File: config.mk
export PLATFORM = asap7
export DESIGN_NAME = fifo_wr_arbiter
export DESIGN_NICKNAME = d
export VERILOG_FILES = /design/src/rtl/fifo_arb_pkg.sv /design/src/rtl/fifo_wr_arbiter_rr_pick.sv /design/src/rtl/fifo_wr_arbiter.sv
export SDC_FILE = /design/constraint.sdc
export NUM_CORES = 1
export LEC_CHECK = 0
export BUFFER_PORTS_ARGS = -buffer_cell BUFx2_ASAP7_75t_R
export CORE_ASPECT_RATIO = 0.9
export CORE_MARGIN = 0.75
export CORE_UTILIZATION = 43
export CORNER = TC
export CTS_CLUSTER_DIAMETER = 5
export DETAILED_ROUTE_END_ITERATION = 8
export PLACE_DENSITY = 0.71
export SYNTH_ARGS = -nofsm -noshare
export SYNTH_HDL_FRONTEND = slang
export SYNTH_HIERARCHICAL = 1
export SYNTH_MINIMUM_KEEP_SIZE = 0
export SYNTH_SLANG_ARGS = --single-unit
File: constraint.sdc
# times in ps, capacitances in fF
create_clock -name clk -period 970 [get_ports clk]
set_input_delay 194 -clock clk [delete_from_list [all_inputs] [get_ports clk]]
set_output_delay 194 -clock clk [all_outputs]
set_load 1 [all_outputs]
File: src/rtl/fifo_arb_pkg.sv
// Shared state type, default sizing and index helper for the FIFO write-port arbiter.
// Defaults describe the 8-entry, 8-bit FIFO shared by four producers.
package fifo_arb_pkg;

    localparam int DEF_NUM_REQ   = 4;
    localparam int DEF_DATA_W    = 8;
    localparam int DEF_CNT_W     = 4;
    localparam int DEF_DEPTH     = 8;
    localparam int DEF_MAX_BURST = 4;

    localparam int ID_W = $clog2(DEF_NUM_REQ);

    typedef enum logic {
        IDLE  = 1'b0,
        BURST = 1'b1
    } state_t;

    // Next producer index in round-robin order, wrapping at n.
    function automatic int wrap_inc(input int idx, input int n);
        return (idx + 1 >= n) ? 0 : idx + 1;
    endfunction

endpackage

File: src/rtl/fifo_wr_arbiter_rr_pick.sv
// Combinational round-robin picker: first asserted request at or after ptr,
// wrapping modulo N.
module rr_pick
    import fifo_arb_pkg::*;
#(
    parameter int N  = DEF_NUM_REQ,
    parameter int IW = ID_W
) (
    input  logic [N-1:0]  req,
    input  logic [IW-1:0] ptr,
    output logic          found,
    output logic [IW-1:0] idx
);

    logic [IW-1:0] pos;

    // Scan from furthest to nearest so the position closest to ptr wins.
    always_comb begin
        found = 1'b0;
        idx   = '0;
        pos   = '0;
        for (int k = N - 1; k >= 0; k--) begin
            pos = IW'((int'(ptr) + k) % N);
            if (req[pos]) begin
                found = 1'b1;
                idx   = pos;
            end
        end
    end

endmodule

File: src/rtl/fifo_wr_arbiter.sv
// Round-robin, burst-bounded arbiter sharing one FIFO write port among producers,
// with registered write outputs and credit-based overflow protection.
module fifo_wr_arbiter
    import fifo_arb_pkg::*;
#(
    parameter int NUM_REQ   = DEF_NUM_REQ,
    parameter int DATA_W    = DEF_DATA_W,
    parameter int CNT_W     = DEF_CNT_W,
    parameter int DEPTH     = DEF_DEPTH,
    parameter int MAX_BURST = DEF_MAX_BURST
) (
    input  logic                       clk,
    input  logic                       rst,
    input  logic [NUM_REQ-1:0]         req_valid,
    input  logic [NUM_REQ*DATA_W-1:0]  req_data,
    output logic [NUM_REQ-1:0]         req_ready,
    input  logic                       fifo_full,
    input  logic [CNT_W-1:0]           fifo_cnt,
    output logic                       fifo_wr,
    output logic [DATA_W-1:0]          fifo_data_in,
    output logic [$clog2(NUM_REQ)-1:0] grant_id,
    output logic                       busy
);

    localparam int IW = $clog2(NUM_REQ);
    localparam int BW = $clog2(MAX_BURST + 1);

    state_t          state;
    state_t          state_nxt;
    logic [IW-1:0]   rr_ptr;
    logic [IW-1:0]   rr_nxt;
    logic [IW-1:0]   grant_nxt;
    logic [BW-1:0]   beat_cnt;
    logic [BW-1:0]   beat_nxt;
    logic [CNT_W:0]  space;
    logic            accept;
    logic            found;
    logic [IW-1:0]   pick;
    logic [IW-1:0]   sel;
    logic            xfer;
    logic [DATA_W-1:0] beat_data;

    // The pending write still counts against space since the FIFO has not seen it yet.
    assign space  = (CNT_W+1)'(DEPTH) - {1'b0, fifo_cnt} - {{CNT_W{1'b0}}, fifo_wr};
    assign accept = (space != '0) && !fifo_full;
    assign busy   = (state == BURST);

    rr_pick #(
        .N  (NUM_REQ),
        .IW (IW)
    ) u_pick (
        .req   (req_valid),
        .ptr   (rr_ptr),
        .found (found),
        .idx   (pick)
    );

    assign beat_data = req_data[int'(sel)*DATA_W +: DATA_W];

    always_comb begin
        state_nxt = state;
        grant_nxt = grant_id;
        rr_nxt    = rr_ptr;
        beat_nxt  = beat_cnt;
        sel       = grant_id;
        xfer      = 1'b0;
        req_ready = '0;
        case (state)
            IDLE: begin
                if (found && accept) begin
                    sel             = pick;
                    xfer            = 1'b1;
                    req_ready[pick] = 1'b1;
                    grant_nxt       = pick;
                    beat_nxt        = BW'(1);
                    if (MAX_BURST == 1) begin
                        rr_nxt = IW'(wrap_inc(int'(pick), NUM_REQ));
                    end else begin
                        state_nxt = BURST;
                    end
                end
            end
            BURST: begin
                // Owner going idle ends the burst; a credit stall keeps ownership.
                if (!req_valid[grant_id]) begin
                    state_nxt = IDLE;
                    rr_nxt    = IW'(wrap_inc(int'(grant_id), NUM_REQ));
                end else if (accept) begin
                    xfer                = 1'b1;
                    req_ready[grant_id] = 1'b1;
                    beat_nxt            = beat_cnt + 1'b1;
                    if (int'(beat_cnt) + 1 == MAX_BURST) begin
                        state_nxt = IDLE;
                        rr_nxt    = IW'(wrap_inc(int'(grant_id), NUM_REQ));
                    end
                end
            end
            default: state_nxt = IDLE;
        endcase
    end

    always_ff @(posedge clk or posedge rst) begin
        if (rst) begin
            state        <= IDLE;
            rr_ptr       <= '0;
            beat_cnt     <= '0;
            grant_id     <= '0;
            fifo_wr      <= 1'b0;
            fifo_data_in <= '0;
        end else begin
            state    <= state_nxt;
            rr_ptr   <= rr_nxt;
            beat_cnt <= beat_nxt;
            grant_id <= grant_nxt;
            fifo_wr  <= xfer;
            if (xfer) begin
                fifo_data_in <= beat_data;
            end
        end
    end

endmodule

==> results of run 1 <==
-- registers in the layout, indices dropped and copies added (netlist names) --
signal        count
grant_id          2
fifo_wr           1
beat_cnt          3
rr_ptr            2
busy              1
fifo_data_in      8
-- critical path, stage by stage --
cell and delay [ps]:
BUFx2_ASAP7_75t_R 22, OR4x2_ASAP7_75t_R 49, NAND2x1_ASAP7_75t_R 19, NOR2x1_ASAP7_75t_R 20, AND3x1_ASAP7_75t_R 32, AO32x1_ASAP7_75t_R 37, BUFx2_ASAP7_75t_R 21
-- metrics by stage --
step | hold WS (ps) | std cells
floorplan | 58.6 | 171
global placement | 61.2 | 269
detailed placement | 60.7 | 269
CTS | 59.5 | 273
global route | 61.5 | 273
finish | 59.4 | 273
-- cells by family (layout without fill, tap and decap cells) --
logic type	after synthesis	in the layout	share of synthesized area, %
flops	17	17	33.7
buf+inv	35	91	10.7
other cells	1	17	0.228
compound gates	49	49	29.6
simple gates	52	52	25.1
xor+xnor	1	1	0.838
-- Yosys cell counts, types with 2 or more instances --
| master | count |
|---|---|
| OR2x2_ASAP7_75t_R | 2 |
| AND2x2_ASAP7_75t_R | 4 |
| DFFASRHQNx1_ASAP7_75t_R | 17 |
| BUFx6f_ASAP7_75t_R | 3 |
| OR4x2_ASAP7_75t_R | 2 |
| OR4x1_ASAP7_75t_R | 2 |
| INVx2_ASAP7_75t_R | 4 |
| NAND2x1_ASAP7_75t_R | 9 |
| OA21x2_ASAP7_75t_R | 6 |
| OA211x2_ASAP7_75t_R | 3 |
| INVx1_ASAP7_75t_R | 25 |
| AND3x1_ASAP7_75t_R | 19 |
| NOR2x1_ASAP7_75t_R | 4 |
| OR5x1_ASAP7_75t_R | 2 |
| OA222x2_ASAP7_75t_R | 8 |
| AO32x1_ASAP7_75t_R | 4 |
| OR3x1_ASAP7_75t_R | 5 |
| AO21x1_ASAP7_75t_R | 21 |
-- layer usage --
| metal | wire (µm) | share of wire [%] | up-vias | track usage [%] |
|---|---|---|---|---|
| M7 | 0 | 0 | - | 0 |
| M6 | 0 | 0 | 0 | 0 |
| M1 | - | - | 686 | - |
| M4 | 48 | 11 | 43 | 2.58 |
| M2 | 162 | 37 | 905 | 19.7 |
| M3 | 195 | 45 | 144 | 16.3 |
| M5 | 31 | 7.1 | 0 | 3.90 |
-- where the power goes --
group          internal (mW)  switching, mW  total, mW
clock                0.00370        0.00708     0.0108
combinational         0.0484         0.0442     0.0926
sequential            0.0358        0.00879     0.0446
-- layout make-up --
type | instances | area, µm² | share of cell area [%]
flip-flops and latches | 17 | 6.44 | 25.8
tie cells | 17 | 0.744 | 2.97
multi-input cells | 102 | 10.6 | 42.4
inverters | 29 | 1.33 | 5.31
clock inverters | 1 | 0.0875 | 0.350
repair buffers | 58 | 4.23 | 16.9
well taps | 46 | 1.34 | 5.36
clock buffers | 3 | 0.219 | 0.875
-- worst min-delay path by stage --
stage                            start                      end  slack (ps)  cells past startpoint
2_1_floorplan  beat_cnt[2]$_DFFE_PP0P_  beat_cnt[2]$_DFFE_PP0P_          59                      1
3_3_place_gp   beat_cnt[2]$_DFFE_PP0P_  beat_cnt[2]$_DFFE_PP0P_          61                      1
3_5_place_dp   beat_cnt[2]$_DFFE_PP0P_  beat_cnt[2]$_DFFE_PP0P_          61                      1
6_report       beat_cnt[2]$_DFFE_PP0P_  beat_cnt[2]$_DFFE_PP0P_          59                      1
4_1_cts        beat_cnt[2]$_DFFE_PP0P_  beat_cnt[2]$_DFFE_PP0P_          59                      1
5_1_grt        beat_cnt[2]$_DFFE_PP0P_  beat_cnt[2]$_DFFE_PP0P_          61                      1
==> results.md, run 1 <==
GRT:
- The pin count of the biggest net entering global routing is 18.
- The wire length of the first global-routing pass is 729 µm.
- The number of global-route vias before repair came to about 1800.
- The total overflow left after global routing is 0.
- The total routing usage reported by global routing is under 10%.

Floorplanning:
- The die covers 66.8 µm².
- The initial core utilization is approximately 44%.
- The floorplan step set the die width to 8.53 µm.
- The initialized floorplan defines 23 standard-cell rows.
- 59 I/O pins were placed.
- The area of the core region is 43.6 µm².
- From bottom edge to top edge, the die measures just under 8 µm.

Finish:
- The final design area excluding fillers is 25.0 µm².
- The number of antenna diodes in the final layout is 0.
- In the layout the commonest cells are BUFx2_ASAP7_75t_R, INVx1_ASAP7_75t_R, AO21x1_ASAP7_75t_R, AND3x1_ASAP7_75t_R.
- For this run, the post-layout net count is 271.
- The library cell used most frequently in the layout, excluding fill and tap cells, is BUFx2_ASAP7_75t_R.
- The core utilization of the finished layout is 57.4%.
- From synthesis to final layout, the design area changed by 30.6%.
- The fill cell total of the finished layout is 271.
- Cells with a size suffix above 1 make up a little over two fifths of the layout.

Synthesis:
- The netlist uses 33 different library cells.
- In the synthesized netlist the dominant register cell turns out to be DFFASRHQNx1_ASAP7_75t_R.
- The average size of a mapped cell is approximately 0.12 µm².
- Yosys printed 33 warnings.
- The synthesized cell area is 19.1 µm².
- The share of synthesized registers carrying an async set or reset is 100%.
- The sequential element share of the synthesized area is about a third.
- Yosys attributes the largest share of cell area to DFFASRHQNx1_ASAP7_75t_R, AO21x1_ASAP7_75t_R, AND3x1_ASAP7_75t_R, OA222x2_ASAP7_75t_R, INVx1_ASAP7_75t_R.
- After synthesis, the largest area contributor takes up 33.7% of total cell area.
- Counting flops and latches in the post-synthesis netlist gives 17.
- The count of mapped cells out of synthesis is ~160.
- The biggest area consumer among synthesized cells is DFFASRHQNx1_ASAP7_75t_R.

STA:
- Adding up every negative setup slack in the final design gives 0 ps.
- The smallest clock period supported by the final layout is computed as 589 ps.
- The measured slew at the worst slew-check pin is approximately 140 ps.
- The clock tree skew after final layout is 5.06 ps.
- The number of hold violations in the final report is 0.
- The post-route clock period utilization is between 60% and 70%.
- Setup repair after global routing left no endpoint under its margin.
- The achievable frequency is 1700 MHz.
- Setup violations remaining at the end of the flow were counted as 0.
- The worst pin sits at a relative slew slack of 54.9%.
- The count of final max-slew check failures is 0.
- The smallest setup slack after layout is 381 ps.

Detailed routing:
- The detailed-route via count is 1778.
- The first detailed-routing pass ran for 4 iterations.
- The average routed wire per standard cell is approximately 1.6 µm.
- The detailed-route wire length is 438 µm.
- In this run, the number of DRC markers left after iteration 0 of detailed routing was 25.
- The residual DRC count is 0.
- The detail route stage leaves a number of antenna-violating nets equal to 0.
- The vias per cell is 6.51.

Setup path:
- The arrival time of the worst setup path is approximately 400 ps.
- The startpoint identified for the worst register-to-register timing path is rr_ptr[1]$_DFFE_PP0P_.
- The depth of the most critical reg-to-reg path is 10.
- The launching instance or port of the critical path is req_valid[0].
- The category of the most critical setup path is primary input to output pin.
- The critical path ends at req_ready[0].
- STA classifies the critical path endpoint as an output pin.
- STA classifies the critical path startpoint as a primary input.
- Along the worst path, the maximum fanout reaches 6.
- The slack of the worst reg-to-reg path is 557 ps.
- The data required time of the critical path is 776 ps.
- The end of the worst register-to-register path is fifo_data_in[5]$_DFFE_PP0P_.

Job:
- Across the run, the number of max-cap violations was 0.

Clocking:
- Counting the buffers created by CTS gives 3.
- The quantity of hold-fixing buffers added after cts is 0.
- The root buffer cell is BUFx2_ASAP7_75t_R.
- The maximum level of the CTS H-tree is 1.
- The number of buffers between clock root and the deepest sink is 2.
- The number of sinks handled by clock tree synthesis is 17.
- The latest clock arrival within the worst-skew pair is 46 ps.
- The TritonCTS clock tree is built.
- The number of setup buffers added after CTS is 0.
- The post-CTS resize count is 0.
- Clock-pin slew was measured on the worst setup and hold paths at approximately 34 ps.

Worst hold path:
- The classification of the worst-slack hold path is flop to flop.

Pwr:
- The leakage power of the design is 16.5 nW.
- The power density relative to cell area is 5920 nW/µm².
- The maximum vdd ir drop is about 1700 µV.
- Overall power consumption after layout is estimated at 0.148 mW.

Placement:
- In this run the cell area measured after placement is 24.7 µm².
- The pre-CTS setup slack is between 300 and 400 ps.
- The port buffer count is 58.
- The congestion estimate from routability-driven global placement came to 0.563.
- The half-perimeter wire length after placement is 348 µm.

Run status:
- The run finished with clean final reports.
Note: power is estimated with default switching activity, not from simulation.
==> inputs of run 2 (changes only) <==
Settings changed: ABC_AREA set to 1, PLACE_DENSITY 0.71 to 0.7.
Clock period 970 ps to 540 ps, I/O delays scaled along.
==> run 2 against run 1 <==
  * Sequential share of layout area is 6.7 points lower
  * Combinational power rose to 3.6 times the previous value
  * Flip-flop and latch count is the same
  * Count of clock-buffer cells in the layout up 1
  * Synthesized cell count is 54% higher
  * Die area grew 36%
  * Clock skew shrank 0.42 ps
  * Non-clock buffer count grew 3
  * Critical endpoint is now req_ready[1]
==> results.md, run 2 <==
Run status:
- The flow ran to the end, and the final reports show no timing, DRC or antenna violations.

GRT:
- The total routing usage reported by global routing is 6.97% (-1.7 points).
- The number of global-route vias before repair was 2076 (+18%).
- The pin count of the biggest net entering global routing came to 34 (+16).
- The wire length of the first global-routing pass is 851 µm (+17%).
- The remaining global-route overflow was 0 (unchanged).

Setup path:
- The depth of the most critical reg-to-reg path came to 12 (+2).
- The capture point of the critical path is req_ready[1].
- The largest driver fanout on the critical path was 10 (+4).
- The slack of the worst reg-to-reg path came to 115 ps (-441 ps).
- The endpoint identified for the worst register-to-register timing path is fifo_data_in[4]$_DFFE_PP0P_.
- The arrival time of the worst setup path is 404 ps (+9 ps).
- The kind of end point of the critical path is an output pin.
- The launching instance or port of the critical path is rr_ptr[0]$_DFFE_PP0P_.
- The data required time of the critical path is 432 ps (-344 ps).
- In this run the critical register-to-register path is launched from rr_ptr[0]$_DFFE_PP0P_.
- The worst setup path is launched from a flop.
- The category of the most critical setup path is flop to output pin.

Synthesis:
- The share of synthesized registers carrying an async set or reset is 100% (unchanged).
- The cell with the most instances after synthesis is INVx1_ASAP7_75t_R.
- The synthesized cell area is 27.8 µm² (+45%).
- The share of the synthesized area in the top cell type came to 23.2% (-10 points).
- The average size of a mapped cell came to 0.117 µm² (-5.4%).
- The synthesized design spends more area on one cell type than any other, namely DFFASRHQNx1_ASAP7_75t_R.
- The synthesized flop and latch total is 17 (unchanged).
- Yosys attributes the largest share of cell area to DFFASRHQNx1_ASAP7_75t_R, AOI21x1_ASAP7_75t_R, OAI21x1_ASAP7_75t_R, INVx1_ASAP7_75t_R, NOR2x1_ASAP7_75t_R.
- The Yosys warning count came to 33 (unchanged).
- The number of unique standard cell types used by synthesis is 28 (-15%).
- Counting instances in the post-synthesis netlist gives the leading cell types as INVx1_ASAP7_75t_R, AOI21x1_ASAP7_75t_R, NOR2x1_ASAP7_75t_R.
- The sequential element share of the synthesized area is 23.2% (-10 points).
- The count of mapped cells out of synthesis is 238 (+54%).
- The predominant post-synthesis flop cell is DFFASRHQNx1_ASAP7_75t_R.

Detailed routing:
- The sum of M3 wire segment lengths after detailed routing is 218 µm (+12%).
- The M4 layer wire length in the routed design is 52 µm (+8.3%).
- The first-pass detailed-route iteration total was 4 (unchanged).
- The detailed-route via count is 2117 (+19%).
- The residual DRC count came to 0 (unchanged).
- The remaining antenna violation count after routing is 0 (unchanged).
- The vias per cell is 5.80 (-11%).
- The number of design-rule violations left by the first detailed-router iteration came to 61 (+140%).
- The detailed-route wire length was 487 µm (+11%).
- Routed signal wires occupy layers up through M5.
- The average routed wire per standard cell is 1.33 µm (-17%).
- The routed length on M2 came to 200 µm (+23%).

STA:
- The measured slew at the worst slew-check pin is 146 ps (+1.70 ps).
- The post-route clock period utilization is 94.9%.
- The worst slew margin relative to its limit was 54.4% (-0.53 points).
- The clock tree skew after final layout was 4.64 ps (-0.419 ps).
- The worst path in the final design needs a cycle of 512 ps, including I/O delays and setup.
- Setup repair after global routing left no endpoint under its margin.
- The number of endpoints failing setup at the final stage is 0 (unchanged).
- The count of final max-slew check failures is 0 (unchanged).
- The number of hold violations in the final report is 0 (unchanged).
- The final sum of negative setup slack is 0 ps (unchanged).
- The achievable frequency is 1950 MHz.

Finish:
- The final design area excluding fillers is 33.8 µm² (+35%).
- The number of antenna repair diodes is 0 (unchanged).
- Compared with the post-synthesis result, the final layout area differs by 21.5%.
- In the layout the commonest cells are BUFx2_ASAP7_75t_R, INVx1_ASAP7_75t_R, AOI21x1_ASAP7_75t_R, NOR2x1_ASAP7_75t_R, OAI21x1_ASAP7_75t_R.
- The flip-flop count of the largest register after layout is 8 (unchanged).
- The library cell used most frequently in the layout, excluding fill and tap cells, is BUFx2_ASAP7_75t_R.
- The register with the highest flop count is fifo_data_in.
- In the final layout, the registers with the most flip-flops are fifo_data_in (8), beat_cnt (3).
- The net count of the finished layout came to 353 (+30%).
- The share of post-route cells with drive strength above 1 is 33.7% (-8.6 points).

Pwr:
- The maximum vdd ir drop came to 3110 µV (+85%).
- The leakage power of the design was 22.7 nW (+38%).
- The power density relative to cell area was 12900 nW/µm² (+120%).

Clocking:
- The number of buffers between clock root and the deepest sink was 2 (unchanged).
- The post-CTS clock slew at the launch and capture registers of the worst setup and hold paths is 33 ps (-2 ps).
- The number of sinks handled by clock tree synthesis is 17 (unchanged).
- The latest clock arrival within the worst-skew pair is 45 ps (about the same).
- In this run the clock root is driven by a BUFx2_ASAP7_75t_R.
- The TritonCTS clock tree is built.
- The CTS buffer count was 3 (unchanged).
- The maximum level of the CTS H-tree is 1 (unchanged).

Floorplanning:
- The die span in y came to 9.13 µm (+17%).
- The number of top-level pins is 59 (unchanged).
- The floorplan die width came to 9.98 µm (+17%).
- The die outline area is 91.1 µm² (+36%).
- The area of the core region is 63.7 µm² (+46%).
- The initial core utilization is 43.7% (-0.26 points).
- The number of standard-cell rows in the floorplan is 28 (+22%).

Worst hold path:
- The min-delay analysis places its worst path in the category flop to flop.

Placement:
- The final estimated routing congestion in global placement came to 0.559 (-0.64%).
- The total placed instance area was 33.3 µm² (+35%).
- The half-perimeter wire length after placement is 404 µm (+16%).
- The port buffer count came to 58 (unchanged).

Job:
- The number of maximum-capacitance constraint violations was 0 (unchanged).
==> run 2: worst min path at each step <==
stage                             from                 endpoint  slack, ps  depth (start not counted)
3_5_place_dp   beat_cnt[0]$_DFFE_PP0P_  beat_cnt[0]$_DFFE_PP0P_         60                          1
5_1_grt        beat_cnt[0]$_DFFE_PP0P_  beat_cnt[0]$_DFFE_PP0P_         59                          1
3_3_place_gp   beat_cnt[0]$_DFFE_PP0P_  beat_cnt[0]$_DFFE_PP0P_         60                          1
2_1_floorplan  beat_cnt[0]$_DFFE_PP0P_  beat_cnt[0]$_DFFE_PP0P_         57                          1
6_report       beat_cnt[0]$_DFFE_PP0P_  beat_cnt[0]$_DFFE_PP0P_         58                          1
4_1_cts        beat_cnt[0]$_DFFE_PP0P_  beat_cnt[0]$_DFFE_PP0P_         58                          1
==> run 2: logic make-up after synthesis <==
kind of cell	after synthesis	share of synthesized area (%)
AOI/OAI and AO/OA	70	28.6
xor gates and xnor gates	1	0.629
buffers and inverters	62	14.1
DFF	17	23.2
other	1	0.157
and+or+nand+nor	87	33.4
==> run 2: what timing repair did <==
item	4_1_cts	5_1_grt
setup endpoints to repair	2	0
hold buffers	0	0
hold endpoints to repair	0	0
resized for setup	1	0
setup buffers	0	0
==> run 2: report_power, final <==
group	switching, mW	internal [mW]
combinational	0.201	0.129
sequential	0.0152	0.0650
clock	0.0120	0.0135
==> run 2: metrics by stage <==
step                setup WS (ps)  total power [mW]  utilization (%)  cells  hold slack [ps]
floorplan                     105             0.385                -    254             57.4
global placement             48.7             0.410             52.4    361             59.6
detailed placement           44.5             0.413             52.4    361             59.6
CTS                          26.4             0.439             53.0    365             57.6
global route                 11.7             0.457             53.0    365             59.3
finish                       27.6             0.435             53.0    365             57.5
==> run 2: area by class of cell <==
cell class / count / area (µm²)
clock buffer: 4 / 0.423
tie: 17 / 0.744
multi-input combinational: 158 / 17.4
sequential: 17 / 6.44
inverter: 52 / 2.58
tap: 56 / 1.63
timing repair buffer: 61 / 4.55
fill: 384 / 29.9
==> run 2: metal layers <==
layer,track usage (%),up-vias
M7,0,-
M6,0,0
M5,1.83,0
M4,2.74,29
M3,12.8,96
M2,16.7,1119
M1,-,873
==> run 2: worst max-delay path: stages (launching register included) <==
cell and delay [ps]:
DFFASRHQNx1_ASAP7_75t_R 65, INVx2_ASAP7_75t_R 35, INVx5_ASAP7_75t_R 18, NAND2x1_ASAP7_75t_R 20, NAND2x2_ASAP7_75t_R 14, OR5x2_ASAP7_75t_R 51
AND2x2_ASAP7_75t_R 28, INVx1_ASAP7_75t_R 22, NOR2x2_ASAP7_75t_R 23, NAND2x2_ASAP7_75t_R 18, INVx1_ASAP7_75t_R 12, AO32x1_ASAP7_75t_R 30
BUFx2_ASAP7_75t_R 20
==> inputs of run 3 (changes only) <==
Settings changed: CORE_UTILIZATION 43 to 49, PLACE_DENSITY 0.7 to 0.78, TNS_END_PERCENT set to 5.
==> run 3 against run 2 <==
  * Non-clock buffer count unchanged
  * Core utilization rose by 7.5 points
  * Global-route usage increased by 0.78 points
  * Count of clock-buffer cells in the layout is the same
  * Wire length is 0.82% higher
  * Critical path type unchanged
  * Total power is 1.4% lower
  * Sequential power about the same
  * Combinational power hardly changed
  * Critical endpoint unchanged
  * First-iteration DRC count decreased by 74%
  * Worst setup slack worse by 1.5 ps
==> results.md, run 3 (same netlist as run 2, synthesis figures left out) <==
Run status:
- The run finished with clean final reports.

STA:
- Setup repair after global routing left no endpoint under its margin.
- The worst slew margin relative to its limit is 53.7% (-0.74 points).
- The number of hold violations in the final report is 0 (unchanged).
- The final sum of negative setup slack is 0 ps (unchanged).
- The clock tree skew after final layout is 3.51 ps (-1.13 ps).
- The count of final max-slew check failures is 0 (unchanged).
- The number of endpoints failing setup at the final stage came to 0 (unchanged).
- The time the final worst path needs with I/O delays and setup came to 514 ps (+1.53 ps).
- The measured slew at the worst slew-check pin is 148 ps (+2.37 ps).
- The post-route clock period utilization is 95.2% (+0.28 points).
- The achievable frequency is 1950 MHz (-0.30%).

Job:
- The number of maximum-capacitance constraint violations is 0 (unchanged).

GRT:
- The pin count of the biggest net entering global routing is 34 (unchanged).
- The remaining global-route overflow is 0 (unchanged).
- The wire length of the first global-routing pass is 843 µm (-0.94%).
- The number of global-route vias before repair is 2005 (-3.4%).
- The total routing usage reported by global routing is 7.74% (+0.78 points).

Finish:
- The flip-flop count of the largest register after layout is 8 (unchanged).
- The share of post-route cells with drive strength above 1 was 33.7% (unchanged).
- More flip-flops sit in one register than any other, and that register is fifo_data_in.
- In the final layout, the registers with the most flip-flops are fifo_data_in (8), beat_cnt (3).
- The fill cell total of the finished layout is 334 (-13%).
- The area growth from synthesis to layout is 20.6%.
- The area occupied by registers was 6.44 µm² (unchanged).
- In the layout the commonest cells are BUFx2_ASAP7_75t_R, INVx1_ASAP7_75t_R, AOI21x1_ASAP7_75t_R, NOR2x1_ASAP7_75t_R, OAI21x1_ASAP7_75t_R.
- The net count of the finished layout came to 353 (unchanged).
- The area used by multi-input combinational logic is 17.4 µm² (unchanged).
- Leaving out fill and tap cells, the most frequent cell in the layout is BUFx2_ASAP7_75t_R.
- The number of antenna repair diodes is 0 (unchanged).
- The core utilization of the finished layout was 60.6% (+7.5 points).

Floorplanning:
- The number of standard-cell rows in the floorplan is 26 (-7.1%).
- The area of the core region is 55.3 µm² (-13%).
- The die outline area is 81.6 µm² (-10%).
- The floorplan die width is 9.44 µm (-5.4%).
- The initial core utilization is 50.2% (+6.6 points).
- The die span in y is 8.65 µm (-5.3%).
- The number of top-level pins came to 59 (unchanged).

Pwr:
- The part of the total power dissipated in sequential elements is 18.8% (+0.3 points).
- The combinational group share of total power came to 76.8% (+1.1 points).
- The switching share of total power is 53.1% (+0.73 points).
- The overall power of the completed layout is 0.429 mW (-1.4%).
- The power density relative to cell area was 12800 nW/µm² (-0.64%).
- The leakage power of the design is 22.5 nW (-0.98%).
- The proportion of power drawn by the clock network came to 4.5% (-1.4 points).
- The switching power is 0.228 mW (about the same).
- The maximum vdd ir drop is 3020 µV (-3.1%).
- The cell-internal power is 0.201 mW (-2.9%).

Detailed routing:
- The number of design-rule violations left by the first detailed-router iteration was 16 (-74%).
- The vias per cell is 5.85 (+0.92%).
- The residual DRC count was 0 (unchanged).
- The remaining antenna violation count after routing is 0 (unchanged).
- The detailed-route via count was 2113 (-0.19%).
- The average routed wire per standard cell is 1.36 µm (+1.9%).
- The detailed-route wire length is 491 µm (+0.82%).
- The first-pass detailed-route iteration total is 2 (-2).

Setup path:
- The data required time of the critical path is 432 ps (about the same).
- The arrival time of the worst setup path is 406 ps (+2 ps).
- On the critical path, the stage with the largest delay is an instance of DFFASRHQNx1_ASAP7_75t_R.
- The signal on the critical path passes through INVx2 > INVx5 > NAND2x1 > NAND2x2 > OR5x2 > AND2x2 > INVx1 > NOR2x2 > NAND2x2 > INVx1 > AO32x1 > BUFx2.
- The largest stage delay on the critical path is 64 ps (about the same).
- The slack of the worst reg-to-reg path is 105 ps (-10 ps).
- The critical path startpoint category is a flop.
- The worst setup path is captured at an output pin.
- The category of the most critical setup path is flop to output pin.
- The largest driver fanout on the critical path is 10 (unchanged).

Clocking:
- The post-CTS setup buffer count is 0 (unchanged).
- The latest clock arrival within the worst-skew pair is 44 ps (about the same).
- The root buffer cell is BUFx2_ASAP7_75t_R.
- The CTS buffer count is 3 (unchanged).
- The number of buffers between clock root and the deepest sink is 2 (unchanged).
- The number of sinks handled by clock tree synthesis is 17 (unchanged).
- The post-CTS clock slew at the launch and capture registers of the worst setup and hold paths is 30 ps (-2 ps).
- The maximum level of the CTS H-tree is 1 (unchanged).
- The TritonCTS clock tree is built.

Placement:
- The final estimated routing congestion in global placement came to 0.592 (+5.9%).
- The port buffer count was 58 (unchanged).
- The half-perimeter wire length after placement is 409 µm (+1.3%).

Worst hold path:
- The classification of the worst-slack hold path is flop to flop.
run 3: cell type report:
| type | instances | share of cell area [%] |
|---|---|---|
| Multi-Input combinational cell | 158 | 51.9 |
| Sequential cell | 17 | 19.2 |
| Timing Repair Buffer | 61 | 13.6 |
| Inverter | 52 | 7.70 |
| Tap cell | 52 | 4.52 |
| Tie cell | 17 | 2.22 |
| Clock buffer | 4 | 0.870 |
run 3: worst max-delay path, delay by kind of cell, from the launching register on:
family | cells | cell delay, ps
AOI/OAI and AO/OA | 1 | 31
buffers and inverters | 5 | 108
DFF | 1 | 64
and+or+nand+nor | 6 | 155
run 3: stage by stage:
step	setup slack (ps)	area [µm²]	hold slack, ps	std cells
detailed placement	43.1	33.2	60.6	357
CTS	27.7	33.5	58.9	361
global placement	48.9	33.2	59.7	357
finish	26.1	33.5	59.1	361
floorplan	105	28.5	57.4	254
global route	12.9	33.5	60.4	361
run 3: final timing paths:
| path | from | endpoint | cells past startpoint |
|---|---|---|---|
| max | rr_ptr[0]$_DFFE_PP0P_ | req_ready[1] | 12 |
| min | beat_cnt[0]$_DFFE_PP0P_ | beat_cnt[0]$_DFFE_PP0P_ | 1 |
| max reg2reg | rr_ptr[0]$_DFFE_PP0P_ | fifo_data_in[6]$_DFFE_PP0P_ | 12 |
| min reg2reg | beat_cnt[0]$_DFFE_PP0P_ | beat_cnt[0]$_DFFE_PP0P_ | 1 |
| max in group asynchronous | rst | grant_id[1]$_DFF_PP0_ | 2 |
| min in group asynchronous | rst | fifo_data_in[7]$_DFFE_PP0P_ | 2 |
run 3: power groups by stage:
stage	registers (mW)	clock network, mW	logic, mW
6_report	0.0805	0.0192	0.329
5_1_grt	0.0819	0.0205	0.347
4_1_cts	0.0807	0.0195	0.331
3_5_place_dp	0.0817	0	0.331
3_3_place_gp	0.0814	0	0.328
2_1_floorplan	0.0797	0	0.305
run 3: what timing repair did:
| action | 4_1_cts | 5_1_grt |
|---|---|---|
| endpoints found under the setup margin | 2 | 0 |
| hold buffers | 0 | 0 |
| resized for setup | 1 | 0 |
run 3: routing by layer:
metal | up-vias | wire (µm) | global-route usage, %
M1 | 874 | - | -
M2 | 1082 | 193 | 18.1
M3 | 120 | 224 | 14.3
M4 | 37 | 51 | 2.89
M5 | 0 | 21 | 2.54
M6 | 0 | 0 | 0
M7 | - | 0 | 0
